==> src/rtl/control_filtro.sv <==
// Sample-rate sequencer for the biquad high-pass datapath: holds u, waits SETTLE cycles,
// strobes Enable once while capturing y. Optional drop counter: CONTROL_FILTRO_DROPCNT_EN.
module control_filtro #(
  parameter int unsigned W      = 25,
  parameter int unsigned SETTLE = 4
) (
  input  logic         CLK,
  input  logic         Reset,
  input  logic         in_valid,
  input  logic [W-1:0] in_data,
  output logic         in_ready,
  output logic [W-1:0] u,
  output logic         Enable,
  input  logic [W-1:0] y,
  output logic         out_valid,
  output logic [W-1:0] out_data,
  input  logic         out_ready,
  output logic         busy,
  output logic [7:0]   drop_cnt,
  input  logic         drop_clr
);

  localparam int unsigned CW = 8;
  localparam int unsigned DW = 8;
  localparam logic [CW-1:0] SETTLE_LOAD = CW'(SETTLE - 1);
  localparam logic [DW-1:0] DROP_MAX    = {DW{1'b1}};

  typedef enum logic [1:0] {
    S_IDLE,
    S_SETTLE,
    S_CAPTURE,
    S_OUT
  } state_t;

  state_t        r_state, w_state_nxt;
  logic [CW-1:0] r_cnt, w_cnt_nxt;
  logic [W-1:0]  r_u, w_u_nxt;
  logic [W-1:0]  r_out_data, w_out_data_nxt;
  logic          r_out_valid, w_out_valid_nxt;
  logic          w_drop;

  // State and datapath registers
  always_ff @(posedge CLK or posedge Reset) begin
    if (Reset) begin
      r_state     <= S_IDLE;
      r_cnt       <= '0;
      r_u         <= '0;
      r_out_data  <= '0;
      r_out_valid <= 1'b0;
    end else begin
      r_state     <= w_state_nxt;
      r_cnt       <= w_cnt_nxt;
      r_u         <= w_u_nxt;
      r_out_data  <= w_out_data_nxt;
      r_out_valid <= w_out_valid_nxt;
    end
  end

  // Next-state and register-load decode
  always_comb begin
    w_state_nxt     = r_state;
    w_cnt_nxt       = r_cnt;
    w_u_nxt         = r_u;
    w_out_data_nxt  = r_out_data;
    w_out_valid_nxt = r_out_valid;
    case (r_state)
      S_IDLE: begin
        if (in_valid) begin
          w_u_nxt     = in_data;
          w_cnt_nxt   = SETTLE_LOAD;
          w_state_nxt = S_SETTLE;
        end
      end
      S_SETTLE: begin
        if (r_cnt == '0) begin
          w_state_nxt = S_CAPTURE;
        end else begin
          w_cnt_nxt = r_cnt - CW'(1);
        end
      end
      S_CAPTURE: begin
        // y is sampled on the same edge that advances the filter delay line
        w_out_data_nxt  = y;
        w_out_valid_nxt = 1'b1;
        w_state_nxt     = S_OUT;
      end
      S_OUT: begin
        if (out_ready) begin
          w_out_valid_nxt = 1'b0;
          w_state_nxt     = S_IDLE;
        end
      end
      default: begin
        w_state_nxt = S_IDLE;
      end
    endcase
  end

  assign in_ready  = (r_state == S_IDLE);
  assign Enable    = (r_state == S_CAPTURE);
  assign busy      = (r_state != S_IDLE);
  assign u         = r_u;
  assign out_data  = r_out_data;
  assign out_valid = r_out_valid;
  assign w_drop    = in_valid & ~in_ready;

`ifdef CONTROL_FILTRO_DROPCNT_EN
  logic [DW-1:0] r_drop_cnt;

  // Saturating lost-sample counter; clear has priority over a same-cycle drop
  always_ff @(posedge CLK or posedge Reset) begin
    if (Reset) begin
      r_drop_cnt <= '0;
    end else if (drop_clr) begin
      r_drop_cnt <= '0;
    end else if (w_drop && (r_drop_cnt != DROP_MAX)) begin
      r_drop_cnt <= r_drop_cnt + DW'(1);
    end
  end

  assign drop_cnt = r_drop_cnt;
`else
  logic w_unused_drop;
  assign w_unused_drop = ^{drop_clr, w_drop, DROP_MAX};
  assign drop_cnt      = 8'd0;
`endif

endmodule

==> config.mk <==
export PLATFORM = asap7
export DESIGN_NAME = control_filtro
export DESIGN_NICKNAME = d
export VERILOG_FILES = /design/src/rtl/control_filtro.sv
export SDC_FILE = /design/constraint.sdc
export NUM_CORES = 1
export LEC_CHECK = 0
export CORE_ASPECT_RATIO = 0.8
export CORE_UTILIZATION = 55
export CORNER = BC
export DETAILED_ROUTE_END_ITERATION = 7
export DONT_BUFFER_PORTS = 1
export PLACE_DENSITY = 0.73
export SETUP_SLACK_MARGIN = 15.0
export SLEW_MARGIN = 5
export SYNTH_ARGS = -nofsm -noshare
export SYNTH_HDL_FRONTEND = slang
export SYNTH_SLANG_ARGS = --single-unit
==> constraint.sdc <==
# times in ps, capacitances in fF
create_clock -name CLK -period 225 [get_ports CLK]
set_input_delay 22.5 -clock CLK [delete_from_list [all_inputs] [get_ports CLK]]
set_output_delay 22.5 -clock CLK [all_outputs]
set_load 0.5 [all_outputs]
# Word-level counts from Yosys, hierarchy flattened
# Index checks and enable logic that the tools add are counted.
[totals]
register_bits = 61
input_bits = 55
out_inout_bits = 62
wordCells = 31
[classes]
add_sub_neg = 1
n_eq_ne = 7
n_mux = 9
n_reduce_logical = 9
[op_table]
columns = ["operator", "count"]
rows = [
  ["two-way mux 8 bit", 2],
  ["case mux 8 bit (2 select lines)", 1],
  ["zero test 8 bit", 1],
  ["inequality test 2 bit, second input constant", 4],
  ["case mux 2 bit (4 select lines)", 1],
  ["subtractor 8 x 1 -> 8 bit, second input constant", 1],
  ["two-way mux 2 bit", 3],
  ["AND reduction 3 bit", 2],
  ["nonzero test 2 bit", 3],
  ["equality test 2 bit, second input constant", 2],
  ["AND reduction 2 bit", 2],
  ["equality test 2 x 1 -> 1 bit, second input constant", 1],
  ["zero test 2 bit", 1],
  ["case mux 1 bit (2 select lines)", 1],
  ["two-way mux 1 bit", 1],
]

# Depth between registers and ports, before layout
[logic_depth]
ltp_word = 3
ltp_mapped = 6
mapped_depth_nobuf = 4

# Worst setup path after synthesis
# No wires, ideal clock.
[synth_path]
kind = "register -> register"
from = "register r_cnt[0]"
to = "register r_cnt[4]"
setup_ps = 15.0
arrival_time_ps = 165.8
slack_ps = 44.3
path_stages_with_launch = 5
period_less_slack_ps = 180.7
cell_sequence = "DFFASRHQNx1 -> AND4x2 -> AOI211x1 -> OAI22x1 -> AO22x1"
[synth_between]
elab_chain_len = 3
word_cells_on_any_way = 6
cone_classes = "add/sub (1); eq/ne (1); mux (2); reduce/logical (2)"
[synth_lines]
columns = ["item", "line_no", "text"]
rows = [
  ["start: declaration", "36", "logic [CW-1:0] r_cnt, w_cnt_nxt;"],
  ["start signal: assignment", "52", "r_cnt <= w_cnt_nxt;"],
  ["subtractor 8 x 1 -> 8 bit / zero test 8 bit (equally long branches)", "78, 75", ""],
  ["two-way mux 8 bit / inequality test 2 bit (equally long branches)", "-", ""],
  ["case mux 8 bit (2 select lines) / AND reduction 3 bit (equally long branches)", "-", ""],
]
# Several ways; a longest one is shown, not always the timed one. The select of a mux whose other input is x is not followed.
# A chain may end at the register's enable or synchronous reset.

# Final worst setup path
[layout_path]
from = "register r_state[0]"
to = "output port Enable"
[layout_between]
elab_chain_len = 1
[layout_lines]
columns = ["item", "line_no", "text"]
rows = [
  ["start: declaration", "35", "state_t r_state, w_state_nxt;"],
  ["start signal: assignment", "51", "r_state <= w_state_nxt;"],
  ["equality test 2 bit", "100", "assign Enable = (r_state == S_CAPTURE);"],
  ["end: declaration", "13", "output logic Enable,"],
]
# No other way between the ends.

==> reports/qor_table.md <==
| Result | Value |
|---|---|
| GRT Util Overall | 9.44% |
| Remaining antenna violation count | 0 |
| Count of different cell masters after synthesis | 23 |
| Total placed instance area | 45.0 sq um |
| H-Tree Level Count | 3 |
| CTS tree | done |
| Critical Path Start Type | flop |
| Endpoints failing hold | 0 |
| Layout Area Growth over Synthesis | 40.2% |
| Required time of the critical path | 203 ps |
| WL per Instance | 1.66 um |
| CORE AREA | 73.1 sq um |
| Height of the die | 9.75 um |
| Share of synthesized area occupied by flip-flops and latches | 55.9% |
| IR Drop Worst-Case VDD | 0.00958 V |
| Number of iterations in the first detailed-routing pass | 3 |
| WL final | 945 um |
| Count of antenna diodes in the layout | 0 |
| Post-layout min period | 200 ps |
| Gp weighted congestion | 0.535 |
| Mean cell area of the mapped netlist | 0.143 sq um |
| Type of the worst setup path | reg -> out |
| NumNets Final | 563 |
| Max_cap viols | 0 |
| Global routing M3 resource utilization | 19.1% |
| Hold Path Class | in -> reg |
| Leading area contributor after synthesis | DFFASRHQNx1_ASAP7_75t_R |
| Worst-Margin Slew | 119 ps |
| Warnings from Yosys | 1 |
| GR Layer Usage M4 | 4.85% |
| Width of the die | 11.7 um |
| Leakage power summed over all cells | 27.5 nW |
| DRC violation total after the first TritonRoute iteration | 70 |
| Residual DRC | 0 |
| Hold WS | 1.93 ps |
| Fraction of layout cells with a size suffix above 1 | 51.8% |
| Vias in the first global route | 3138 |
| I/O Buffers | 0 |
| Flip-flop cell with the highest count after synthesis | DFFASRHQNx1_ASAP7_75t_R |
| Placed wire-length estimate after detailed placement | 551 um |
| Initial Util | 56.6% |
| Maximum number of pins on one net before global-route repair | 38 |
| Largest clock skew in the final design | 4.30 ps |
| Max clock buf depth | 2 |
| Clock root buffer master | BUFx2_ASAP7_75t_R |
| Final instance area | 58.0 sq um |
| Crit path capture type | primary output |
| Clk slew on worst S/H paths | 23 ps |
| I/O Pins | 117 |
| Synth Cell Area | 41.3 sq um |
| Die area | 114 sq um |
| Cell types occupying the most area after synthesis | DFFASRHQNx1_ASAP7_75t_R 56%, OA21x2_ASAP7_75t_R 13%, INVx1_ASAP7_75t_R 6.7% |
| Layer with the highest usage | M3 |
| Tightest slew margin relative to the limit | 62.7% |
| Synth async-reset ratio | 100% |
| Power per unit of standard cell area | 38100 mW/mm^2 |
| Global route total overflow | 0 |
| First-pass GRT wire length | 1390 um |
| Maximum fanout along the worst path | 27 |
| Number of cells produced by synthesis | 289 |
| Average via count per standard cell | 5.86 |
| Flops & latches, synth | 61 |
| Final setup viols | 0 |
| Arrival @ worst endpoint | 177 ps |
| Status | finished clean |
| Sum of negative setup slack | 0 ps |
| Routed via count | 3331 |
| Proportion of netlist area held by the largest area contributor | 55.9% |
| Clock insertion delay at the later pin of the skew report | 45 ps |
| Maximum clock frequency | 5000 MHz |
| TritonCTS Sinks | 61 |
| Post-layout utilization of the core | 79.3% |
| Most used standard cell by instance count after synthesis | INVx1_ASAP7_75t_R |
| M2 Use GR | 18.1% |
| Final cycle utilization of the critical path | 88.8% |
| Commonest cells in the synthesized netlist | 63 x INVx1_ASAP7_75t_R, 61 x DFFASRHQNx1_ASAP7_75t_R, 53 x OA21x2_ASAP7_75t_R |
| Row count | 28 |
| CTS buffer count | 9 |
| Number of pins with negative max-slew slack in the final report | 0 |
| Setup repair after global routing missed its margin | false |
flip-flops by register name, indices dropped and copies added (netlist names):
| signal | cells |
|---|---|
| r_state | 2 |
| out_data | 25 |
| out_valid | 1 |
| u | 25 |
| r_cnt | 8 |
where the power goes:
| part | internal, mW | switching [mW] | total [mW] |
|---|---|---|---|
| Clock | 0.148 | 0.148 | 0.297 |
| Combinational | 0.660 | 0.481 | 1.14 |
| Sequential | 0.698 | 0.0751 | 0.773 |
logic make-up after synthesis:
logic type,Yosys count,synth area share (%)
buf+inv,86,10.8
simple gates,45,9.77
compound gates,95,23.3
other cells,2,0.212
flops,61,55.9
timing repair:
item / 4_1_cts / 5_1_grt
setup buffers: 1 / 1
endpoints found under the setup margin: 1 / 1
gates cloned: 0 / 0
hold buffers: 102 / 51
resized for setup: 1 / 0
endpoints found under the hold margin: 89 / 83
layout make-up:
type / count / area (sq um)
inverter: 64 / 2.83
multi-input combinational: 140 / 13.7
timing repair buffer: 163 / 12.1
fill: 317 / 15.1
tap: 56 / 1.63
clock inverter: 2 / 0.175
clock buffer: 13 / 1.41
sequential: 61 / 23.1
tie: 69 / 3.02
layout by cell type, fill, tap and decap left out, drive strengths merged:
| cell type | instances |
|---|---|
| OA22 | 1 |
| OR3 | 2 |
| OR2 | 25 |
| AO32 | 1 |
| TIEHI | 61 |
| OAI21 | 2 |
| BUF | 176 |
| AO22 | 3 |
| OA21 | 53 |
| OAI22 | 3 |
| AOI211 | 1 |
| NAND2 | 6 |
| AO21 | 31 |
| DFFASRHQN | 61 |
| AND3 | 4 |
| NOR2 | 1 |
| INV | 66 |
| AND4 | 4 |
| AND2 | 3 |
| TIELO | 8 |
path summary, 6_finish.rpt:
kind                               end  slack (ps)        from  cells past startpoint
max                             Enable          25  r_state[0]                      4
max in group asynchronous        u[13]         143       Reset                      4
min in group asynchronous         u[7]           7       Reset                      3
max reg2reg                 r_state[0]          27    r_cnt[0]                      5
min reg2reg                   r_cnt[7]          45    r_cnt[7]                      1
min                        out_data[1]           2        y[1]                      3
worst max-delay path: stages (launching register included):
cell,delay (ps)
DFFASRHQNx1_ASAP7_75t_R,48
BUFx4f_ASAP7_75t_R,27
NAND2x1_ASAP7_75t_R,13
BUFx3_ASAP7_75t_R,32
INVx1_ASAP7_75t_R,9
routing by layer:
metal	wire length [um]	up-vias
M1	-	1269
M2	279	1722
M3	467	249
M4	117	91
M5	80	0
M6	0	0
M7	0	-
per-stage QoR:
stage	power (mW)	std cells	setup slack, ps
after global routing	2.29	568	17.9
after global placement	1.64	398	34.0
after detailed placement	1.65	398	31.7
after floorplan	1.58	356	44.3
final	2.21	568	25.2
after CTS	2.17	516	19.7
No activity file was read; power rests on OpenSTA's default activity.
